### src/rtl/mem_stage.sv
// ---------------------------------------------------------------------------
// mem_stage -- MEM pipeline stage of the in-order CPU.
//
// Issues loads/stores to a data memory with a ready handshake, stalls the
// upstream stages while an access is outstanding, and aborts an access that
// waits longer than TIMEOUT_CYC cycles. Misaligned accesses and timeouts are
// flagged through mem_err_out. OP_HALT retires once and then parks the stage
// until reset.
//
// Ports
//   clk, rst            clock, synchronous active-high reset
//   valid_in            EX/MEM register holds a valid instruction
//   rd_in, op_in        destination register, opcode
//   alu_in              ALU result / byte address for loads and stores
//   store_data_in       store data
//   stall_out           upstream must hold all *_in stable while high
//   dmem_req/we/addr/wdata   data memory request side
//   dmem_ready/rdata    data memory completion + read data
//   valid_out, rd_out, op_out, mem_data_out, alu_out, mem_err_out
//                       registered MEM/WB fields
// ---------------------------------------------------------------------------
module mem_stage #(
  parameter int unsigned TIMEOUT_CYC = 255
) (
  input  logic        clk,
  input  logic        rst,
  input  logic        valid_in,
  input  logic [3:0]  rd_in,
  input  logic [3:0]  op_in,
  input  logic [31:0] alu_in,
  input  logic [31:0] store_data_in,
  output logic        stall_out,
  output logic        dmem_req,
  output logic        dmem_we,
  output logic [31:0] dmem_addr,
  output logic [31:0] dmem_wdata,
  input  logic        dmem_ready,
  input  logic [31:0] dmem_rdata,
  output logic        valid_out,
  output logic [3:0]  rd_out,
  output logic [3:0]  op_out,
  output logic [31:0] mem_data_out,
  output logic [31:0] alu_out,
  output logic        mem_err_out
);

  // Opcode encoding shared with the rest of the CPU.
  localparam logic [3:0] OP_ADD   = 4'd0;
  localparam logic [3:0] OP_ADDI  = 4'd1;
  localparam logic [3:0] OP_LOAD  = 4'd2;
  localparam logic [3:0] OP_STORE = 4'd3;
  localparam logic [3:0] OP_HALT  = 4'd4;

  // Counter must be able to hold the value TIMEOUT_CYC itself.
  localparam int CW = (TIMEOUT_CYC < 1) ? 1 : $clog2(TIMEOUT_CYC + 1);
  localparam logic [CW-1:0] TO_VAL = CW'(TIMEOUT_CYC);

  typedef enum logic [1:0] {
    IDLE   = 2'd0,
    WAIT   = 2'd1,
    HALTED = 2'd2
  } state_t;

  state_t        state_q, state_d;
  logic [CW-1:0] cnt_q, cnt_d;

  logic is_mem;
  logic misaligned;
  logic timed_out;
  logic req;
  logic stall;
  logic complete;
  logic err;

  assign is_mem     = valid_in && (op_in == OP_LOAD || op_in == OP_STORE);
  assign misaligned = (alu_in[1:0] != 2'b00);
  assign timed_out  = (cnt_q == TO_VAL);

  // Next-state / handshake decode. "complete" marks the cycle whose edge
  // retires the current instruction into the output register.
  always_comb begin
    state_d  = state_q;
    cnt_d    = cnt_q;
    req      = 1'b0;
    stall    = 1'b0;
    complete = 1'b0;
    err      = 1'b0;
    unique case (state_q)
      IDLE: begin
        if (valid_in) begin
          if (is_mem) begin
            if (misaligned) begin
              complete = 1'b1;
              err      = 1'b1;
            end else begin
              req = 1'b1;
              if (dmem_ready) begin
                complete = 1'b1;
              end else begin
                stall   = 1'b1;
                state_d = WAIT;
                cnt_d   = '0;
              end
            end
          end else begin
            complete = 1'b1;
            if (op_in == OP_HALT) begin
              state_d = HALTED;
            end
          end
        end
      end
      WAIT: begin
        // Upstream holds the inputs stable, so addr/we/wdata driven from
        // them stay unchanged for the whole wait.
        if (timed_out) begin
          // Request is dropped; any dmem_ready this cycle is ignored.
          complete = 1'b1;
          err      = 1'b1;
          state_d  = IDLE;
        end else begin
          req = 1'b1;
          if (dmem_ready) begin
            complete = 1'b1;
            state_d  = IDLE;
          end else begin
            stall = 1'b1;
            cnt_d = cnt_q + 1'b1;
          end
        end
      end
      HALTED: begin
        state_d = HALTED;
      end
      default: begin
        state_d = IDLE;
      end
    endcase
    if (rst) begin
      req   = 1'b0;
      stall = 1'b0;
    end
  end

  assign dmem_req   = req;
  assign dmem_we    = req && (op_in == OP_STORE);
  assign dmem_addr  = alu_in;
  assign dmem_wdata = store_data_in;
  assign stall_out  = stall;

  // State, wait counter and MEM/WB output register. Non-completing cycles
  // insert a bubble (valid_out = 0) and leave the other fields untouched.
  always_ff @(posedge clk) begin
    if (rst) begin
      state_q      <= IDLE;
      cnt_q        <= '0;
      valid_out    <= 1'b0;
      rd_out       <= 4'd0;
      op_out       <= 4'd0;
      mem_data_out <= 32'd0;
      alu_out      <= 32'd0;
      mem_err_out  <= 1'b0;
    end else begin
      state_q   <= state_d;
      cnt_q     <= cnt_d;
      valid_out <= complete;
      if (complete) begin
        rd_out      <= rd_in;
        op_out      <= op_in;
        alu_out     <= alu_in;
        mem_err_out <= err;
        // Read data is only taken on a successful load completion; stores,
        // faults and ALU ops write back zero here.
        mem_data_out <= (!err && op_in == OP_LOAD) ? dmem_rdata : 32'd0;
      end
    end
  end

  // Encodings not referenced by the decode above, kept for readability.
  logic unused_ops;
  assign unused_ops = ^{OP_ADD, OP_ADDI};

endmodule

### config.mk
export PLATFORM = ihp-sg13g2
export DESIGN_NAME = mem_stage
export DESIGN_NICKNAME = d
export VERILOG_FILES = /design/src/rtl/mem_stage.sv
export SDC_FILE = /design/constraint.sdc
export NUM_CORES = 1
export LEC_CHECK = 0
export BUFFER_PORTS_ARGS = -buffer_cell sg13g2_buf_2
export CAP_MARGIN = 20
export CORE_MARGIN = 20
export CORE_UTILIZATION = 42
export CTS_CLUSTER_DIAMETER = 100
export DETAILED_ROUTE_END_ITERATION = 6
export GPL_TIMING_DRIVEN = 0
export PLACE_DENSITY = 0.84
export SYNTH_ARGS = -nofsm -noshare
export SYNTH_HDL_FRONTEND = slang
export SYNTH_SLANG_ARGS = --single-unit
### constraint.sdc
create_clock -name clk -period 1.25 [get_ports clk]
set_clock_uncertainty 0.05 [all_clocks]
set_input_delay 0.25 -clock clk [delete_from_list [all_inputs] [get_ports clk]]
set_output_delay 0.25 -clock clk [all_outputs]
set_load 0.01 [all_outputs]
Word level (Yosys, flattened, before mapping)
Index checks and enable logic that the tools add are counted.
{"block": "totals", "in_bits": 108, "latchBits": 0, "ram_bits": 0, "register_bits": 84, "wordCells": 75, "romBits": 0, "n_memories": 0}
{"block": "classes", "div_mod_pow": 0, "order_cmp": 0, "mul": 0, "bitwise": 0, "reduce_logical": 10, "muxes": 40, "shifts": 0, "eq_ne": 16, "add_sub_neg": 1}
{"operator": "8-bit two-way mux", "count": 6}
{"operator": "32-bit two-way mux", "count": 1}
{"operator": "1-bit two-way mux", "count": 20}
{"operator": "8-bit case mux with 2 select lines", "count": 1}
{"operator": "2-bit two-way mux", "count": 7}
{"operator": "2-bit != test (second input constant)", "count": 6}
{"operator": "3-bit != test (second input constant)", "count": 4}
{"operator": "8-bit by 1-bit adder with 8-bit output (second input constant)", "count": 1}
{"operator": "4-bit by 2-bit == test with 1-bit output (second input constant)", "count": 2}
{"operator": "8-bit == test (second input constant)", "count": 1}
{"operator": "1-bit case mux with 2 select lines", "count": 4}
{"operator": "7-bit AND reduction", "count": 1}
{"operator": "2-bit case mux with 3 select lines", "count": 1}
{"operator": "5-bit AND reduction", "count": 1}
{"operator": "4-bit by 3-bit == test with 1-bit output (second input constant)", "count": 1}
{"operator": "2-bit nonzero test", "count": 2}
{"operator": "1-bit logical AND", "count": 3}
{"operator": "2-bit by 1-bit == test with 1-bit output (second input constant)", "count": 1}
{"operator": "2-bit == test (second input constant)", "count": 1}
{"operator": "2-bit zero test", "count": 1}
{"operator": "1-bit zero test", "count": 1}
{"operator": "1-bit logical OR", "count": 1}

Depth between registers and ports, before layout
Gate-level depths: netlist (run 1).
{"block": "logic_depth", "depth_word": 9, "depth_mapped": 8}

Worst setup path after synthesis (run 1)
OpenSTA, ideal clock, no wires.
{"block": "synth_timing", "path_type": "input to output", "from": "input port op_in[2]", "to": "output port dmem_we", "required_ns": 0.950, "setup_slack_ns": -0.046, "cell_stages": 5, "arrival_ns": 0.996, "path_buffers": 0, "cell_sequence": "nand2b_2 nor4_2 o21ai_1 nor3_1 and3_1"}
{"block": "synth_via", "elab_chain_len": 8}
{"item": "from (decl)", "line_no": "29", "text": "input logic [3:0] op_in,"}
{"item": "4-bit by 2-bit == test with 1-bit output", "line_no": "75", "text": "assign is_mem = valid_in && (op_in == OP_LOAD || op_in == OP_STORE);"}
{"item": "1-bit logical OR *", "line_no": "75"}
{"item": "1-bit logical AND *", "line_no": "75"}
{"item": "1-bit two-way mux *", "line_no": "91", "text": "if (is_mem) begin"}
{"item": "1-bit two-way mux *", "line_no": "90", "text": "if (valid_in) begin"}
{"item": "1-bit case mux with 2 select lines *", "line_no": "88", "text": "unique case (state_q)"}
{"item": "1-bit two-way mux *", "line_no": "139", "text": "if (rst) begin"}
{"item": "net dmem_req", "line_no": "33", "text": "output logic dmem_req,"}
{"item": "1-bit logical AND *", "line_no": "146", "text": "assign dmem_we = req && (op_in == OP_STORE);"}
{"item": "to (decl)", "line_no": "34", "text": "output logic dmem_we,"}
Mark *: on every way through the listed nets, which the timed path passes. The rest lies on a longest branch.

Final worst setup path (run 1)
{"block": "layout_timing", "from": "register cnt_q[7]", "to": "output port stall_out"}
{"block": "layout_via", "elab_chain_len": 4}
{"item": "from (decl)", "line_no": "65", "text": "logic [CW-1:0] cnt_q, cnt_d;"}
{"item": "from (signal assigned)", "line_no": "165", "text": "cnt_q <= cnt_d;"}
{"item": "8-bit == test", "line_no": "77", "text": "assign timed_out = (cnt_q == TO_VAL);"}
{"item": "1-bit two-way mux", "line_no": "116", "text": "if (timed_out) begin"}
{"item": "1-bit case mux with 2 select lines", "line_no": "88"}
{"item": "1-bit two-way mux", "line_no": "139"}
{"item": "to (decl)", "line_no": "32", "text": "output logic stall_out,"}
Every way passes these cells.

==> results of run 1 <==
==> final cells by class <==
class / count / area share [%]
inverter: 6 / 0.272
clock buffer: 17 / 3.26
sequential: 84 / 34.3
clock inverter: 12 / 0.543
tie: 84 / 5.07
timing repair buffer: 287 / 26.1
multi-input combinational: 260 / 22.6
buffer: 88 / 7.80
==> routing by layer <==
layer / wire length [um] / share of wire [%]
Metal2: 13000 / 57
Metal3: 9000 / 39
Metal4: 962 / 4.2
Metal5: 0 / 0
==> repair_timing <==
action	CTS	global route
setup buffers	25	23
endpoints found under the setup margin	79	85
pin swaps	16	21
hold buffers	0	1
endpoints found under the hold margin	0	1
resized for setup	97	45
==> placed cells by master (no fill, tap or decap), drive strengths merged, types with 3 or more instances in the layout <==
cell type,count
buf,391
nor3,7
nor2b,4
dfrbpq,84
a22oi,33
a21oi,53
inv,18
nand3,3
nand2,87
nor2,41
nor4,4
or2,3
and2,3
o21ai,6
nand2b,5
tiehi,84
==> worst register-to-register path: stages, from the launching register on <==
cell      delay (ns)
dfrbpq_2        0.19
and4_1          0.18
buf_1           0.09
buf_8           0.08
and3_2          0.14
a21o_1          0.12
buf_8           0.10
buf_1           0.09
buf_8           0.09
buf_8           0.08
nand2_1         0.07
a21oi_2         0.06
==> worst max-delay path by stage <==
stage / to / slack [ns] / cells after the start
finish: stall_out / -0.35 / 6
CTS: stall_out / -0.32 / 7
floorplan: dmem_we / 0.02 / 5
global placement: dmem_we / -0.20 / 7
detailed placement: alu_out[9] / -0.46 / 8
global route: stall_out / -0.45 / 6
==> flip-flops by register name, indices dropped and copies added (netlist names) <==
name	cells
alu_out	32
mem_data_out	32
cnt_q	8
op_out	4
rd_out	4
state_q	2
mem_err_out	1
valid_out	1
==> kinds of logic after synthesis <==
| kind of cell | count (synthesis) | share of synthesized area (%) |
|---|---|---|
| compound gates | 94 | 14.4 |
| buf+inv | 99 | 11.4 |
| flops | 84 | 54.5 |
| other cells | 1 | 0.0961 |
| simple gates | 166 | 19.6 |
==> through the flow <==
step / setup slack (ns) / setup TNS, ns / hold slack, ns / power [mW] / cells
after detailed placement: -0.463 / -22.61 / 0.239 / 4.38 / 767
final: -0.354 / -7.49 / 0.0404 / 6.22 / 838
after global routing: -0.453 / -10.62 / 0.0115 / 6.41 / 838
after global placement: -0.203 / -9.80 / 0.237 / 4.34 / 742
after floorplan: 0.0176 / 0 / 0.226 / 4.08 / 527
after CTS: -0.316 / -13.96 / 0.0178 / 6.18 / 819
==> report_power, final <==
part / internal [mW] / switching (mW)
Clock: 0.993 / 0.718
Sequential: 3.72 / 0.0318
Combinational: 0.387 / 0.364
==> impl_results.md, run 1 <==
- Hold Path End: rd_out[0]
- Layout Nets: 936
- Initial drt markers: 171
- Clk sinks: 84
- Die ar.: 0.0303 mm2
- Initial core utilization: 43.9%
- Metal4 Resource Use GR: 0.0888%
- Max-Cap Viols: 0
- Antenna violations before repair: 0
- Final Hold Fails: 0
- Fill count: 752
- Gp weighted congestion: 0.644
- Worst setup margin: -0.354 ns
- Gr ovfl total: 0
- Wirelength per Cell: 27.4 um
- Overall Global Routing Usage: 9.30%
- # diodes: 0
- Nature of the critical path endpoint: primary output
- #FFs+latches synth: 84
- Die W: 174 um
- Layout cell share with drive strength beyond 1: 48.2%
- Final Util: 69.9%
- Clock tree from TritonCTS: built
- Kind of critical path: register to primary output
- I/O pin count: 249
- Failing checks: fanout limit, setup timing
- Sequential share of the synthesized area: 54.5%
- Ranking of synthesized cells by area: dfrbpq_1 (54%), buf_1 (7.2%), a21oi_2 (6.0%)
- Max clock buf depth: 2
- Tap cells: 0
- Metal2 usage: 25.4%
- Status: finished with violations
- RSZ-0062 raised after global routing: yes
- Worst Path Buf+Inv: 2
- Max Freq: 0.623 GHz
- Worst R2R Start: cnt_q[1]
- Clk Latency, worst-skew pair: 0.33 ns
- Most frequent cell after synthesis: dfrbpq_1
- Worst r2r path cells: 11
- Multi-input logic area: 0.00272 mm2
- Worst-path maximum fanout: 3
- LEAKAGE: 440 nW
- Max VDD drop: 9.57 mV
- CP startpoint: cnt_q[7]
- Gr busiest metal: Metal2
- Hold depth: 3
- Die H: 174 um
- Vias: 4264
- Slowest cell on crit path: and4_1
- Mapped cell area: 0.00756 mm2
- Worst Path Arrival: 1.30 ns
- CP cell instances: and4_1 -> nand3_1 -> o21ai_1 -> buf_1 -> nor4_2 -> buf_2
- Number of global-route vias before repair: 4251
- Largest net degree at the start of global routing: 17
- Drt drc: 0
- Ys Warns: 1
- Drt pass-1 iters: 4
- First-pass GRT wire length: 31700 um
- Placed Instance Area: 0.0103 mm2
- Critical Path Max Stage Delay: 0.21 ns
- Top_reg_cell synth: dfrbpq_1
- Final Cell Area: 0.0120 mm2
- Synth Area per Inst: 17.0 um2
- Tmin final: 1.60 ns
- Register Area: 0.00413 mm2
- Rows: 34
- Via density: 5.09
- GRT Metal3 Usage: 13.3%
- Max-slew headroom: 89.6%
- ANT nets after route: 0
- CP top delay family: simple AND/OR/NAND/NOR gates
- Clock-pin slew on the worst setup and hold paths: 0.04 ns
- Pwr dens: 517 mW/mm2
- Hold_sp: rd_in[0]
- Netlist cell types: 33
- Port bufs: 215
- Final HPWL DP: 17500 um
- Clk root buf: buf_4
- H-tree levels: 4
- Drt total wl: 22900 um
- Max-fanout violation count: 1
- Area Growth Syn to Fin: 59.2%
- Reg-to-reg slack, setup: -0.21 ns
- Post-Syn Instances: 444
- Synth area leader: dfrbpq_1
- Worst slew pin tran: 0.260 ns
- Period utilisation layout: 128%
- Startpoint Class: register
- Req. time, crit path: 0.95 ns
- R2r endpoint: rd_out[2]
- Top post-synthesis cells by count: dfrbpq_1 (84), buf_1 (75), nand2_1 (49)
- Top-area cell type share of the netlist area: 54.5%
- Core area: 0.0172 mm2
- Inserted Clock Buffers: 17
- HP Class: input port to register
- Final Slew Violations: 0
- Final Setup Violations: 47
No activity file was read; power rests on OpenSTA's default activity.
==> run 2: changes to the inputs <==
--- a/config.mk
+++ b/config.mk
@@ -9,6 +9,7 @@
 export CAP_MARGIN = 20
 export CORE_MARGIN = 20
 export CORE_UTILIZATION = 42
+export CTS_BUF_LIST = sg13g2_buf_16
 export CTS_CLUSTER_DIAMETER = 100
 export DETAILED_ROUTE_END_ITERATION = 6
 export GPL_TIMING_DRIVEN = 0
==> run 2 against run 1 <==
The run still ends with fanout limit, setup timing unresolved; final area up 0.87%; register-to-register slack better by 0.07 ns; hold slack improved by 0.12 ns; final cell count fell by 1.4%; non-clock buffer count decreased by 12; setup slack better by 0.16 ns; via count is 1.1% lower; global-route usage is 0.17 points higher; critical path type unchanged; core utilization is 0.61 points higher; largest power group unchanged.
==> impl_results.md, run 2 (synthesis gave the netlist of run 1 again) <==
- Gr ovfl total: 0 (unchanged)
- Tot Pwr: 7.34 mW (+18%)
- Pwr dens: 605 mW/mm2 (+17%)
- Vias: 4217 (-1.1%)
- Clock-pin slew on the worst setup and hold paths: 0.02 ns (-0.02 ns)
- Max Freq: 0.692 GHz (+11%)
- Final HPWL DP: 17500 um (unchanged)
- Pre-CTS WS: -0.463 ns (unchanged)
- Metal4 wire len: 695 um (-28%)
- Worst-path maximum fanout: 5 (+2)
- Max-fanout violation count: 1 (unchanged)
- Drt total wl: 22200 um (-3.2%)
- Initial drt markers: 231 (+35%)
- Clock tree from TritonCTS: built
- Largest regs: alu_out: 32 flops, mem_data_out: 32 flops, cnt_q: 8 flops
- Pint: 6.09 mW (+19%)
- Clk Latency, worst-skew pair: 0.21 ns (-0.12 ns)
- RSZ-0062 raised after global routing: yes
- I/O pin count: 249 (unchanged)
- Rows: 34 (unchanged)
- Clk root buf: buf_16
- Antenna violations before repair: 0 (unchanged)
- Layout cell share with drive strength beyond 1: 49.3% (+1.1 points)
- Number of global-route vias before repair: 4342 (+2.1%)
- Req. time, crit path: 0.95 ns (about the same)
- Via density: 5.11 (+0.33%)
- HP Class: input port to register
- Clock share of power: 38.9% (+11 points)
- Startpoint Class: register
- ANT nets after route: 0 (unchanged)
- Kind of critical path: register to primary output
- H-tree levels: 4 (unchanged)
- Layout Nets: 924 (-1.3%)
- Metal2 wire length: 12800 um (-1.6%)
- Area Growth Syn to Fin: 60.6%
- Hold slack: 0.159 ns (+0.118 ns)
- Tap cells: 0 (unchanged)
- Die ar.: 0.0303 mm2 (unchanged)
- Period utilisation layout: 116% (-13 points)
- Clk sinks: 84 (unchanged)
- Status: finished with violations
- Max VDD drop: 21.5 mV (+120%)
- Final Setup Violations: 39 (-17%)
- Flop pwr share: 51.3% (-9.1 points)
- Largest net degree at the start of global routing: 17 (unchanged)
- Die W: 174 um (unchanged)
- Drt drc: 0 (unchanged)
- Net Sw Frac: 17.1% (-0.80 points)
- LEAKAGE: 438 nW (-0.44%)
- Nature of the critical path endpoint: primary output
- Worst setup margin: -0.195 ns (+0.159 ns)
- Final Hold Fails: 0 (unchanged)
- Port bufs: 215 (unchanged)
- Most frequent cells in the layout: buf_2 (222), buf_1 (102), tiehi (84), dfrbpq_1 (76), nand2_2 (70)
- Max clock buf depth: 2 (unchanged)
- Gp weighted congestion: 0.644 (unchanged)
- Worst Path Arrival: 1.14 ns (-0.16 ns)
- Inserted Clock Buffers: 17 (unchanged)
- Max-Cap Viols: 0 (unchanged)
- Commonest non-fill, non-tap cell in the layout: buf_2
- Drt pass-1 iters: 4 (unchanged)
- # diodes: 0 (unchanged)
- First-pass GRT wire length: 32400 um (+2.2%)
- Wirelength per Cell: 26.9 um (-1.8%)
- Psw: 1.26 mW (+13%)
- Overall Global Routing Usage: 9.48% (+0.17 points)
- Initial core utilization: 43.9% (unchanged)
- Die H: 174 um (unchanged)
- Placed cells: 767 (unchanged)
- Failing checks: fanout limit, setup timing
- Final Slew Violations: 0 (unchanged)
- DR WL Metal3: 8740 um (-2.9%)
- Max-slew headroom: 89.3% (-0.34 points)
- Final std cells w/o fill: 826 (-1.4%)
- TNS Setup: -3.02 ns (+4.47 ns)
- Worst slew pin tran: 0.269 ns (+0.00842 ns)
- Core area: 0.0172 mm2 (unchanged)
- Gate power share: 9.8% (-2.3 points)
- Tmin final: 1.44 ns (-0.159 ns)
-- run 2: critical path, stage by stage, from the launching register on --
cell and delay (ns):
dfrbpq_2 0.21, and4_1 0.19, nand3_1 0.14, o21ai_1 0.12
nor3_2 0.08, and3_1 0.11, buf_2 0.10
-- run 2: through the flow --
stage | instance area, um2 | utilization (%)
after detailed placement | 10300 | 59.8
after global routing | 12100 | 70.5
after global placement | 10100 | 58.8
after CTS | 11900 | 69.3
after floorplan | 8160 | -
final | 12100 | 70.5
-- run 2: per-layer routing --
metal | global-route usage (%) | share of wire (%) | up-vias
Metal1 | - | - | 2170
Metal2 | 26.0 | 58 | 1926
Metal3 | 13.4 | 39 | 121
Metal4 | 0.133 | 3.1 | 0
Metal5 | 0 | 0 | -
-- run 2: final timing paths --
kind                 end        from  depth (start not counted)  slack, ns
min reg2reg   state_q[0]  state_q[1]                          1       0.23
max reg2reg  mem_err_out    cnt_q[6]                          9      -0.14
min            op_out[2]    op_in[2]                          3       0.16
max              dmem_we    cnt_q[6]                          6      -0.19
-- run 2: power groups by stage --
stage	Sequential (mW)	Combinational [mW]	Clock (mW)
2_1_floorplan	3.80	0.274	0
3_3_place_gp	3.79	0.558	0
3_5_place_dp	3.79	0.585	0
4_1_cts	3.76	0.685	2.89
5_1_grt	3.77	0.772	2.99
6_report	3.77	0.718	2.86
-- run 2: layout make-up --
type,instances,area [um2]
plain buffers,89,869
tie cells,84,610
multi-input cells,260,2770
repair buffers,274,2880
clock inverters,12,65.3
inverters,6,32.7
clock buffers,17,771
fillers,742,5080
flip-flops and latches,84,4130
-- run 2: repair_timing --
action                                  CTS  global route
hold buffers                              0             0
pin swaps                                24            22
gates resized for setup                 104            28
setup buffers                            26            14
endpoints found under the setup margin   79            77
gates cloned                              0             0
